**src/rtl/dm_arbiter.sv**
```systemverilog
// rtl/dm_arbiter.sv - two-port arbiter for the single-port data memory
// Grants one word access per cycle, rejects illegal addresses, returns registered read data.
module dm_arbiter #(
  parameter int unsigned MEM_BYTES   = 128,
  parameter bit          P0_PRIORITY = 1'b0
) (
  input  logic        clk,
  input  logic        rst_n,
  input  logic        req0,
  input  logic        req1,
  input  logic        we0,
  input  logic        we1,
  input  logic [31:0] addr0,
  input  logic [31:0] addr1,
  input  logic [31:0] wdata0,
  input  logic [31:0] wdata1,
  output logic        gnt0,
  output logic        gnt1,
  output logic        rvalid0,
  output logic        rvalid1,
  output logic [31:0] rdata0,
  output logic [31:0] rdata1,
  output logic        err0,
  output logic        err1,
  output logic [1:0]  err_sticky,
  input  logic        err_clr,
  output logic        dm_mem_read,
  output logic        dm_mem_write,
  output logic [31:0] dm_addr,
  output logic [31:0] dm_write_data,
  input  logic [31:0] dm_read_data
);

  localparam logic [31:0] LAST_WORD = 32'(MEM_BYTES - 4);

  logic        last_grant;
  logic        pend_valid;
  logic        pend_port;
  logic [1:0]  err_q;
  logic [1:0]  new_err;
  logic        legal0;
  logic        legal1;
  logic        pick0;
  logic        sel_legal;
  logic        sel_we;
  logic [31:0] sel_addr;
  logic [31:0] sel_wdata;

  // Full 32-bit compare so large addresses never alias into the memory.
  assign legal0 = (addr0[1:0] == 2'b00) && (addr0 <= LAST_WORD);
  assign legal1 = (addr1[1:0] == 2'b00) && (addr1 <= LAST_WORD);

  always_comb begin
    pick0 = P0_PRIORITY ? 1'b1 : last_grant;
    gnt0  = rst_n & req0 & (~req1 | pick0);
    gnt1  = rst_n & req1 & (~req0 | ~pick0);
  end

  always_comb begin
    sel_we    = gnt1 ? we1    : we0;
    sel_addr  = gnt1 ? addr1  : addr0;
    sel_wdata = gnt1 ? wdata1 : wdata0;
    sel_legal = (gnt0 & legal0) | (gnt1 & legal1);
    new_err   = {gnt1 & ~legal1, gnt0 & ~legal0};
  end

  // A rejected grant still consumes the slot but never reaches the memory.
  always_comb begin
    dm_mem_read   = sel_legal & ~sel_we;
    dm_mem_write  = sel_legal & sel_we;
    dm_addr       = sel_legal ? sel_addr : 32'h0;
    dm_write_data = (sel_legal & sel_we) ? sel_wdata : 32'h0;
  end

  always_ff @(posedge clk or negedge rst_n) begin
    if (!rst_n) begin
      last_grant <= 1'b1;
      pend_valid <= 1'b0;
      pend_port  <= 1'b0;
      err_q      <= 2'b00;
      err_sticky <= 2'b00;
    end else begin
      if (gnt0 | gnt1) begin
        last_grant <= gnt1;
      end
      pend_valid <= dm_mem_read;
      pend_port  <= gnt1;
      err_q      <= new_err;
      err_sticky <= (err_clr ? 2'b00 : err_sticky) | new_err;
    end
  end

  always_comb begin
    rvalid0 = pend_valid & ~pend_port;
    rvalid1 = pend_valid & pend_port;
    rdata0  = rvalid0 ? dm_read_data : 32'h0;
    rdata1  = rvalid1 ? dm_read_data : 32'h0;
    err0    = err_q[0];
    err1    = err_q[1];
  end

endmodule

```
**config.mk**
```make
export PLATFORM = ihp-sg13g2
export DESIGN_NAME = dm_arbiter
export DESIGN_NICKNAME = d
export VERILOG_FILES = /design/src/rtl/dm_arbiter.sv
export SDC_FILE = /design/constraint.sdc
export NUM_CORES = 1
export LEC_CHECK = 0
export BUFFER_PORTS_ARGS = -buffer_cell sg13g2_buf_2
export CAP_MARGIN = 20
export CORE_MARGIN = 35
export CORE_UTILIZATION = 35
export DETAILED_ROUTE_END_ITERATION = 10
export PLACE_DENSITY = 0.95
export SLEW_MARGIN = 10
export SYNTH_ARGS = -nofsm -noshare
export SYNTH_HDL_FRONTEND = slang
export SYNTH_SLANG_ARGS = --single-unit
export TNS_END_PERCENT = 5
```
**constraint.sdc**
```tcl
create_clock -name clk -period 3.2 [get_ports clk]
set_clock_uncertainty 0.15 [all_clocks]
set_input_delay 0.16 -clock clk [delete_from_list [all_inputs] [get_ports clk]]
set_output_delay 0.16 -clock clk [all_outputs]
set_load 0.02 [all_outputs]
```
* After elaboration in Yosys (flattened, before gate mapping)
Index checks and enable logic that the tools add are counted. W data, S select, Z words.
Word-level totals: bits in registers 7, bits in latches 0, RAM bits 0, bits in read-only memories 0, memories 0
Cells by class: add/sub/neg operators 0, $mul 0, div/mod/pow operators 0, magnitude comparators 2, eq/ne operators 0, shifts and indexed selects 0, mux-type cells 8, bitwise operators 24, reduce and logical (&&, ||, !) cells 4
Operators with widths (number):
- $mux W32 | 6
- $le A32 B7 Y1 const B | 2
- $and A1 B1 Y1 | 12
- $not A1 Y1 | 7
- $logic_not A2 Y1 | 2
- $or A1 B1 Y1 | 4
- $logic_and A1 B1 Y1 | 2
- $mux W2 | 1
- $or A2 B2 Y2 | 1
- $mux W1 | 1

* Logic depth before layout (Yosys ltp)
Gate-level depths: netlist of the first run.
word-level depth 7, gate-level depth with buffers 8, mapped depth without buffers 5

* Worst setup path after synthesis of the first run
Ideal clock, no wire load.
path type input-to-reg, from input port addr1[10], to register pend_valid, arrival time 1133 ps, data required time 2832 ps, path slack 1699 ps, cell stages on the path 6, path buffers 2, cells stage by stage nor4_2 -> nand4_1 -> or4_1 -> buf_4 -> buf_2 -> a221oi_1
On the way: cells in the longest elaborated chain, start to end 5
Ends and longest elaborated chain:
- start: declaration | line 14 | input logic [31:0] addr1,
- $le A32 B7 Y1 | line 51 | assign legal1 = (addr1[1:0] == 2'b00) && (addr1 <= LAST_WORD);
- $logic_and A1 B1 Y1 | line 51
- $and A1 B1 Y1 | line 63 | sel_legal = (gnt0 & legal0) | (gnt1 & legal1);
- $or A1 B1 Y1 | line 63
- $and A1 B1 Y1 | line 69 | dm_mem_read = sel_legal & ~sel_we;
- named net dm_mem_read | line 27 | output logic dm_mem_read,
- end signal: assignment | line 86 | pend_valid <= dm_mem_read;
- end: declaration | line 37 | logic pend_valid;
The timed path passes the listed nets, and every way through them passes these cells. A chain may end at the register's enable or synchronous reset.

* Worst setup path after layout of the first run
from register last_grant, to output port dm_write_data[3]
On the way: cells in the longest elaborated chain, start to end 7
Ends and longest elaborated chain:
- start: declaration | line 36 | logic last_grant;
- start signal: assignment | line 84 | last_grant <= gnt1;
- $not A1 Y1 | line 56 | gnt1 = rst_n & req1 & (~req0 | ~pick0);
- $or A1 B1 Y1 | line 56
- $and A1 B1 Y1 | line 56
- $and A1 B1 Y1 | line 63
- $or A1 B1 Y1 | line 63
- $and A1 B1 Y1 | line 72 | dm_write_data = (sel_legal & sel_we) ? sel_wdata : 32'h0;
- $mux W32 (*) | line 72
- end: declaration | line 30 | output logic [31:0] dm_write_data,
Mark *: on every way between the ends. The rest lies on a longest branch, timed or not.

==> impl_results.md, run 1 <==
- Die width: 162.7 um
- IO Pins: 305
- Flops & latches, synth: 7
- Initial antenna violation count: 0
- Max-cap violation count: 0
- DRT antenna net count: 0
- Pin slew with the least headroom to its limit: 230.4 ps
- Status: finished, final reports clean
- Layout cell share with drive strength beyond 1: 49.91%
- Metal3 Track Usage GR: 16.79%
- Initial Util: 37.50%
- Max-fanout violation count: 0
- Sequential fraction of the synthesis area: 11.41%
- R2R depth: 5
- Largest net degree at the start of global routing: 9
- Reg clk slew, reported paths: about 40 ps
- Critical Path AT: between 1500 and 2000 ps
- Final net count: 741
- Hpwl dp: 19590 um
- Placed cell count: 568
- Core ar.: 8012 sq um
- Worst R2R End: pend_valid
- Yosys cell types: 25
- Slew Viols, Final: 0
- Syn_area_per_cell: 10.51 sq um
- Setup CP Type: reg -> out
- Post-Layout Cell Count: 573
- Skew-Pair Late Insertion Delay: 160 ps
- Die Footprint: approximately 26000 sq um
- Reg2Reg Setup Slack: 1860 ps
- Min-Delay Endpoint: pend_valid
- DRC errors left: 0
- Vias in the first global route: 2917
- Root buf cell: buf_4
- Iteration-0 DRC Markers: 242
- CTS HTree Levels: 1
- Cell Area, Synth: 3005 sq um
- Hold-critical path depth: 2
- Vias per Instance: 5.195
- Setup total negative slack: 0 ps
- Unrepaired setup endpoints after global routing: false
- # fillers: 411
- Total CTS buffers: 3
- R2r startpoint: last_grant
- Pwr Total: around 0.33 mW
- Synthesis Warnings: 1
- Pleak: 200.3 nW
- Metal4 Use GR: 0%
- Metal2 Resource Use GR: 23.09%
- Gpl congestion: 0.6306
- VDD IR max: ~2.0 mV
- Drt pass-1 iters: 4
- Busiest grt layer: Metal2
- Crit Path Max Fanout: 8
- Area Overhead vs Synth: 83.70%
- Max-slew headroom: 90.81%
- Routed len/inst: around 37 um
- Period Utilization, post-route: between 60% and 70%
- Clock sink count: 7
- Crit. End Element: output port
- Critical Path Source Type: flip-flop
- Rows: 23
- Gate Count Post-Synth: between 200 and 300
- Critical path required time: 2890 ps
- Setup violations, final: 0
- PwrDens: around 60 nW/um^2
- Final hold vios: 0
- Hold Path Origin: we1
- # Taps: 0
- Total gr overflow: 0
- Via count: 2977
- Fin crit period: 2202 ps
- First-pass GRT wire length: between 20000 and 30000 um
- Total Wirelength: 21010 um
- # diodes: 0
- GRT Overall Usage: 9.816%
- TritonCTS clock tree: done
- Longest Clk Path Bufs: 2
- Hold Crit Class: in -> reg
- WHS: 17.89 ps
- IO Port Bufs: between 200 and 300
- Die Span Y: 162.7 um
- Fmax: between 400 and 500 MHz
- Postcts setup bufs: 0
## critical path, stage by stage, from the launching register on
cell,delay [ps]
dfrbpq_1,210
nand2b_1,90
nand2b_1,80
buf_1,160
inv_1,130
buf_1,160
buf_1,140
buf_1,170
buf_1,200
nand2_1,100
a221oi_1,140
buf_2,140
## placed cells by master, fill, tap and decap left out
| master | netlist | final |
|---|---|---|
| a21oi_1 | 1 | 1 |
| a221oi_1 | 33 | 33 |
| a22oi_1 | 5 | 5 |
| and2_1 | 66 | 66 |
| buf_1 | 48 | 37 |
| buf_2 | 4 | 277 |
| buf_4 | 3 | 3 |
| dfrbpq_1 | 7 | 7 |
| dlygate4sd3_1 | 0 | 1 |
| inv_1 | 5 | 6 |
| mux2_1 | 1 | 1 |
| nand2_1 | 78 | 78 |
| nand2b_1 | 3 | 3 |
| nand3_1 | 1 | 1 |
| nand4_1 | 2 | 2 |
| nor2_1 | 3 | 3 |
| nor2b_1 | 1 | 1 |
| nor3_1 | 2 | 2 |
| nor4_1 | 6 | 6 |
| nor4_2 | 6 | 6 |
| o21ai_1 | 4 | 4 |
| or3_1 | 1 | 1 |
| or4_1 | 2 | 2 |
| tielo | 1 | 27 |
## what timing repair did
action / in CTS / in global routing
hold endpoints to repair: 1 / 0
resized for setup: 0 / 0
endpoints found under the setup margin: 0 / 0
hold buffers: 1 / 0
## sequential cells by signal, summed over array words and instances, names as in the netlist
signal / count
err_q: 2
err_sticky: 2
last_grant: 1
pend_port: 1
pend_valid: 1
## routing by layer
metal	part of all wire [%]	wire, um	up-vias
Metal1	-	-	1502
Metal2	49	10270	1391
Metal3	49	10300	84
Metal4	2.1	442	0
Metal5	0	0	-
## cells in the mapped netlist
cell      instances  share of area (%)
nor2b_1           1               0.30
nor4_1            6                2.2
buf_4             3                1.4
nand4_1           2               0.72
nor2_1            3               0.72
or3_1             1               0.42
nor3_1            2               0.60
buf_1            48                 12
dfrbpq_1          7                 11
nand3_1           1               0.30
or4_1             2               0.97
and2_1           66                 20
buf_2             4                1.2
mux2_1            1               0.60
inv_1             5               0.91
nand2b_1          3               0.91
a22oi_1           5                1.8
buf_16            1                1.5
buf_8             2                1.6
nor4_2            6                4.3
nand2_1          78                 19
a21oi_1           1               0.30
o21ai_1           4                1.2
tielo             1               0.24
a221oi_1         33                 16
## through the flow
step / setup slack (ps) / utilization, % / cell area [sq um]
global route: 860.8 / 68.89 / 5519
global placement: 1246 / 68.07 / 5454
CTS: 1021 / 68.89 / 5519
floorplan: 1699 / - / 3193
detailed placement: 1161 / 68.07 / 5454
finish: 998.0 / 68.89 / 5519
## logic make-up (layout without fill, tap and decap cells)
family	count (synthesis)	after routing	share of synthesized area [%]
flip-flops	7	7	11.41
other	1	27	0.2416
multiplexers	1	1	0.6039
buffers and inverters	63	324	18.24
AND/OR/NAND/NOR	171	171	50.24
AO/OA/AOI/OAI	43	43	19.26
## area by class of cell
cell class                 count  area [sq um]  share of cell area (%)
timing repair buffer         315          2798                   50.69
inverter                       5         27.22                  0.4931
clock inverter                 1         5.443                 0.09862
tie                           27         196.0                   3.550
multi-input combinational    215          2107                   38.17
clock buffer                   3         43.55                  0.7890
sequential                     7         342.9                   6.213
## report_power, final
part	internal, mW	switching (mW)	total [mW]
logic	0.0714	0.0760	0.147
clock network	0.0351	0.0208	0.0561
registers	0.127	0.00274	0.130
## worst max-delay path by stage
stage / from / to / slack (ps) / cells after the start
floorplan: addr1[10] / pend_valid / 1700 / 6
global placement: rst_n / dm_write_data[6] / 1250 / 9
detailed placement: rst_n / dm_write_data[3] / 1160 / 12
CTS: last_grant / dm_write_data[3] / 1020 / 11
global route: last_grant / dm_write_data[7] / 860 / 11
finish: last_grant / dm_write_data[3] / 1000 / 11
Power figures use the tool's default switching activity.
==> run 2: changes to the inputs <==
--- a/config.mk
+++ b/config.mk
@@ -8,9 +8,9 @@
 export BUFFER_PORTS_ARGS = -buffer_cell sg13g2_buf_2
 export CAP_MARGIN = 20
 export CORE_MARGIN = 35
-export CORE_UTILIZATION = 35
+export CORE_UTILIZATION = 32
 export DETAILED_ROUTE_END_ITERATION = 10
-export PLACE_DENSITY = 0.95
+export PLACE_DENSITY = 0.88
 export SLEW_MARGIN = 10
 export SYNTH_ARGS = -nofsm -noshare
 export SYNTH_HDL_FRONTEND = slang
==> constraint.sdc (replaced) <==
create_clock -name clk -period 2.1 [get_ports clk]
set_clock_uncertainty 0.15 [all_clocks]
set_input_delay 0.105 -clock clk [delete_from_list [all_inputs] [get_ports clk]]
set_output_delay 0.105 -clock clk [all_outputs]
set_load 0.02 [all_outputs]
==> run 2 against run 1 <==
Critical path depth down 1; final area up 0.76%; clock-buffer cell count unchanged; clock power up 48%; register-to-register slack worse by 1100 ps; via count up 0.34%; sequential cell count unchanged; sequential power up 52%; first-iteration DRC count down 9.5%; global-route usage down 0.067 points.
==> impl_results.md, run 2 (synthesized netlist as in run 1, its figures left out) <==
- Final instance area: 5561 sq um (+0.76%)
- Vias per Instance: 5.177 (-0.36%)
- TritonCTS clock tree: done
- Critical Path Source Type: primary input
- Via count: 2987 (+0.34%)
- Fmax: 507.8 MHz
- Post-Place Worst Slack: 362.8 ps (-798.1 ps)
- Reg clk slew, reported paths: 30 ps (about the same)
- Critical path required time: 1850 ps (-1040 ps)
- Critical Path AT: 1710 ps (-180 ps)
- Pwr Total: 0.5088 mW (+52%)
- DRT antenna net count: 0 (unchanged)
- Clock sink count: 7 (unchanged)
- PnR worst setup slack: 130.6 ps (-867.3 ps)
- # fillers: 516 (+26%)
- # diodes: 0 (unchanged)
- Final hold vios: 0 (unchanged)
- Core ar.: 8753 sq um (+9.2%)
- Period Utilization, post-route: 93.78%
- Launch point of the worst path: req0
- Total Wirelength: 21540 um (+2.5%)
- Crit. End Element: output port
- Routed len/inst: 37.33 um (+1.8%)
- Commonest non-fill, non-tap cell in the layout: buf_2
- Layout cell share with drive strength beyond 1: 49.91% (about the same)
- CTS HTree Levels: 1 (unchanged)
- Pin slew with the least headroom to its limit: 225.3 ps (-5.142 ps)
- First-pass GRT wire length: 28190 um (+5.2%)
- Fin crit period: 1969 ps
- Iteration-0 DRC Markers: 219 (-9.5%)
- Pleak: 233.9 nW (+17%)
- PwrDens: 91.49 nW/um^2 (+51%)
- Gpl congestion: 0.6730 (+6.7%)
- Final net count: 745 (+0.54%)
- Total CTS buffers: 3 (unchanged)
- Max-cap violation count: 0 (unchanged)
- Setup CP Type: in -> out
- Setup total negative slack: 0 ps (unchanged)
- Rows: 24 (+4.3%)
- Largest net degree at the start of global routing: 9 (unchanged)
- Max-slew headroom: 91.02% (+0.21 points)
- Hpwl dp: 19990 um (+2.0%)
- Wire length on Metal4: 338 um (-24%)
- Die Footprint: 27860 sq um (+5.3%)
- Setup violations, final: 0 (unchanged)
- Slew Viols, Final: 0 (unchanged)
- Largest regs: err_q: 2 flops, err_sticky: 2 flops
- Drt pass-1 iters: 4 (unchanged)
- Unrepaired setup endpoints after global routing: false
- DP Area: 5476 sq um (+0.40%)
- IO Pins: 305 (unchanged)
- Initial Util: 34.33% (-3.2 points)
- DRT Metal2 WL: 9776 um (-4.8%)
- WHS: 11.83 ps (-6.058 ps)
- Metal3 WL: 11420 um (+11%)
- Hold Crit Class: in -> reg
- Max-fanout violation count: 0 (unchanged)
- Skew-Pair Late Insertion Delay: 160 ps (about the same)
- Die width: 166.9 um (+2.6%)
- Total gr overflow: 0 (unchanged)
- Initial antenna violation count: 0 (unchanged)
- Area Overhead vs Synth: 85.08%
- # Taps: 0 (unchanged)
- Die Span Y: 166.9 um (+2.6%)
- Root buf cell: buf_4
- IO Port Bufs: 277 (unchanged)
- Most frequent cells in the layout: buf_2 (279), nand2_1 (78), and2_1 (66)
- VDD IR max: 1.616 mV (-20%)
- Postcts setup bufs: 0 (unchanged)
- Vias in the first global route: 3016 (+3.4%)
- Status: finished, final reports clean
- Longest Clk Path Bufs: 2 (unchanged)
- Hold Path Origin: we1
- R2r startpoint: last_grant
- DRC errors left: 0 (unchanged)
- GRT Overall Usage: 9.748% (-0.067 points)
- Crit Path Max Fanout: 8 (unchanged)
-- run 2: cell count changes in the layout (fill, tap and decap cells not counted), sizes merged --
| cell | previous run | this run |
|---|---|---|
| buf | 317 | 320 |
| dlygate4sd3 | 1 | 2 |
-- run 2: final timing paths --
path,to,slack [ps],cells after the start
max,dm_write_data[5],130,10
min,pend_valid,10,2
max reg2reg,pend_valid,740,5
min reg2reg,err_sticky[0],150,2
max in group asynchronous,err_q[0],1600,2
min in group asynchronous,err_sticky[1],180,2
-- run 2: stage by stage --
step | utilization (%) | cells
floorplan | - | 312
global placement | 62.56 | 571
detailed placement | 62.56 | 571
CTS | 63.50 | 577
global route | 63.54 | 577
finish | 63.54 | 577
-- run 2: final cells by class --
class / instances / area, sq um / area share [%]
sequential: 7 / 342.9 / 6.166
clock buffer: 3 / 43.55 / 0.7830
tie: 27 / 196.0 / 3.524
multi-input combinational: 215 / 2107 / 37.88
timing repair buffer: 319 / 2840 / 51.06
inverter: 5 / 27.22 / 0.4894
clock inverter: 1 / 5.443 / 0.09788
-- run 2: report_power, final --
part	internal [mW]	switching (mW)	total [mW]
logic	0.110	0.117	0.227
clock network	0.0535	0.0295	0.0831
registers	0.194	0.00392	0.198
-- run 2: critical path, cell delays in order --
cell,delay (ps)
dlygate4sd3_1,360
buf_2,80
nand2b_1,40
nand2b_1,120
or4_1,240
buf_1,150
buf_1,120
buf_1,150
a221oi_1,190
buf_2,150
-- run 2: what timing repair did --
item / CTS / global route
endpoints found under the setup margin: 0 / 7
gates resized for setup: 0 / 2
endpoints found under the hold margin: 2 / 0
hold buffers: 2 / 0
-- run 2: metal layers --
metal   global-route usage (%)  vias to the layer above  part of all wire [%]
Metal1                       -                     1510                     -
Metal5                       0                        -                 0.014
Metal2                   20.95                     1378                    45
Metal4                       0                        2                   1.6
Metal3                   18.24                       97                    53
==> run 3: changes to the inputs <==
--- a/config.mk
+++ b/config.mk
@@ -7,12 +7,12 @@
 export LEC_CHECK = 0
 export BUFFER_PORTS_ARGS = -buffer_cell sg13g2_buf_2
 export CAP_MARGIN = 20
-export CORE_MARGIN = 35
-export CORE_UTILIZATION = 32
+export CORE_MARGIN = 20
+export CORE_UTILIZATION = 29
 export DETAILED_ROUTE_END_ITERATION = 10
-export PLACE_DENSITY = 0.88
+export PLACE_DENSITY = 0.84
 export SLEW_MARGIN = 10
 export SYNTH_ARGS = -nofsm -noshare
 export SYNTH_HDL_FRONTEND = slang
 export SYNTH_SLANG_ARGS = --single-unit
-export TNS_END_PERCENT = 5
+export TNS_END_PERCENT = 1
==> constraint.sdc (replaced) <==
create_clock -name clk -period 1.8 [get_ports clk]
set_clock_uncertainty 0.15 [all_clocks]
set_input_delay 0.09 -clock clk [delete_from_list [all_inputs] [get_ports clk]]
set_output_delay 0.09 -clock clk [all_outputs]
set_load 0.02 [all_outputs]
==> run 3 against run 2 <==
Wire length shrank 24%; worst hold slack improved by 3.6 ps; non-clock buffer count grew 1; critical endpoint unchanged; critical path type unchanged; core utilization down 7.1 points; register-to-register slack got worse by 80 ps; highest routed layer is now Metal4.
==> impl_results.md, run 3 (synthesized netlist as in run 1, its figures left out) <==
- Vias in the first global route: 2802 (-7.1%)
- Max-slew headroom: 88.87% (-2.1 points)
- Drt pass-1 iters: 4 (unchanged)
- Max-fanout violation count: 0 (unchanged)
- TritonCTS clock tree: done
- Iteration-0 DRC Markers: 247 (+13%)
- Core ar.: 9954 sq um (+14%)
- First-pass GRT wire length: 22210 um (-21%)
- Fin util: 56.47% (-7.1 points)
- Slew Viols, Final: 0 (unchanged)
- Metal3 WL: 7329 um (-36%)
- Root buf cell: buf_4
- Gpl congestion: 0.6329 (-6.0%)
- Die Span Y: 141.8 um (-15%)
- Initial antenna violation count: 0 (unchanged)
- Skew-Pair Late Insertion Delay: 160 ps (about the same)
- Final hold vios: 0 (unchanged)
- Unrepaired setup endpoints after global routing: false
- Status: finished, final reports clean
- Setup total negative slack: 0 ps (unchanged)
- Die Footprint: 20100 sq um (-28%)
- Layout cell share with drive strength beyond 1: 51.56% (+1.6 points)
- Initial Util: 30.19% (-4.1 points)
- PwrDens: 105.9 nW/um^2 (+16%)
- IO Pins: 305 (unchanged)
- Vias per Instance: 5.074 (-2.0%)
- Rows: 26 (+8.3%)
- Wire length on Metal4: 519 um (+54%)
- Crit Path Max Fanout: 8 (unchanged)
- Pin slew with the least headroom to its limit: 279.2 ps (+53.90 ps)
- PnR worst setup slack: 97.82 ps (-32.78 ps)
- VDD IR max: 1.479 mV (-8.5%)
- Reg clk slew, reported paths: 30 ps (about the same)
- Crit. End Element: output port
- Commonest non-fill, non-tap cell in the layout: buf_2
- Critical path required time: 1560 ps (-290 ps)
- Total Wirelength: 16330 um (-24%)
- Hold Crit Class: in -> reg
- Routed len/inst: 28.25 um (-24%)
- Max-cap violation count: 0 (unchanged)
- Clock sink count: 7 (unchanged)
- Total CTS buffers: 3 (unchanged)
- Cell chain of the critical path: buf_2 > dlygate4sd3_1 > nand2_1 > or4_1 > buf_1 > a221oi_1 > buf_2
- Hpwl dp: 14820 um (-26%)
- Area Overhead vs Synth: 87.08%
- Setup CP Type: in -> out
- Longest Clk Path Bufs: 2 (unchanged)
- Pleak: 305.5 nW (+31%)
- # Taps: 0 (unchanged)
- CP peak stage delay: 370 ps (about the same)
- IO Port Bufs: 277 (unchanged)
- Setup violations, final: 0 (unchanged)
- CP dominant cell by count: buf_2
- CTS HTree Levels: 1 (unchanged)
- Fin crit period: 1702 ps
- Die width: 141.8 um (-15%)
- Total gr overflow: 0 (unchanged)
- Period Utilization, post-route: 94.57%
- GRT Overall Usage: 10.29% (+0.55 points)
- DRT antenna net count: 0 (unchanged)
- # diodes: 0 (unchanged)
- Final net count: 746 (+0.13%)
- Crit-path slowest cell: dlygate4sd3_1
- Via count: 2933 (-1.8%)
- Most frequent cells in the layout: buf_2 (284), nand2_1 (78), and2_1 (66)
- Fmax: around 600 MHz
- Post-Place Worst Slack: 155.2 ps (-207.6 ps)
- Critical Path Source Type: primary input
- DRC errors left: 0 (unchanged)
- Largest net degree at the start of global routing: 9 (unchanged)
- Critical Path AT: 1460 ps (-250 ps)
- DRT Metal2 WL: 8480 um (-13%)
- Largest regs: err_q: 2 flops, err_sticky: 2 flops
[run 3: report_power, final]
group / total [mW] / switching, mW / internal [mW]
logic: 0.263 / 0.131 / 0.131
clock network: 0.101 / 0.0379 / 0.0625
registers: 0.231 / 0.00482 / 0.227
[run 3: final timing paths]
| check | cells after the start | endpoint | slack, ps | start |
|---|---|---|---|---|
| worst max-delay path | 7 | dm_write_data[5] | 100 | req0 |
| worst min-delay path | 4 | pend_valid | 20 | we0 |
| worst max register to register | 7 | pend_valid | 660 | last_grant |
| worst min register to register | 2 | err_sticky[1] | 140 | err_sticky[1] |
| max in group asynchronous | 2 | pend_port | 1290 | rst_n |
| min in group asynchronous | 2 | err_sticky[0] | 190 | rst_n |
[run 3: timing repair]
item / CTS / global route
hold buffers: 3 / 0
setup buffers: 2 / 0
pin swaps: 0 / 1
hold endpoints to repair: 4 / 0
endpoints found under the setup margin: 7 / 28
gates resized for setup: 0 / 5
cloned: 0 / 0
[run 3: metal layers]
layer   vias up  track usage, %  part of all wire, %
Metal2     1330           26.56                   52
Metal3       90           15.58                   45
Metal4        0          0.4713                  3.2
Metal5        -               0                    0
Metal1     1513               -                    -
[run 3: per-stage QoR]
stage               power, mW  instances  area, sq um  hold WS [ps]
floorplan              0.3376        312         3193         13.82
global placement       0.4737        569         5496         83.64
detailed placement     0.4834        569         5496         89.81
CTS                    0.5903        578         5608         13.83
global route           0.6291        578         5621         29.62
finish                 0.5950        578         5621         15.42
[run 3: critical path, delay by kind of cell]
family	cells	cell delay [ps]
simple gates	2	440
compound gates	1	190
buf+inv	4	750
[run 3: layout make-up]
type	count	area, sq um
fillers	610	4333
inverters	5	27.22
clock inverters	1	5.443
repair buffers	320	2894
multi-input cells	215	2112
tie cells	27	196.0
flip-flops and latches	7	342.9
clock buffers	3	43.55
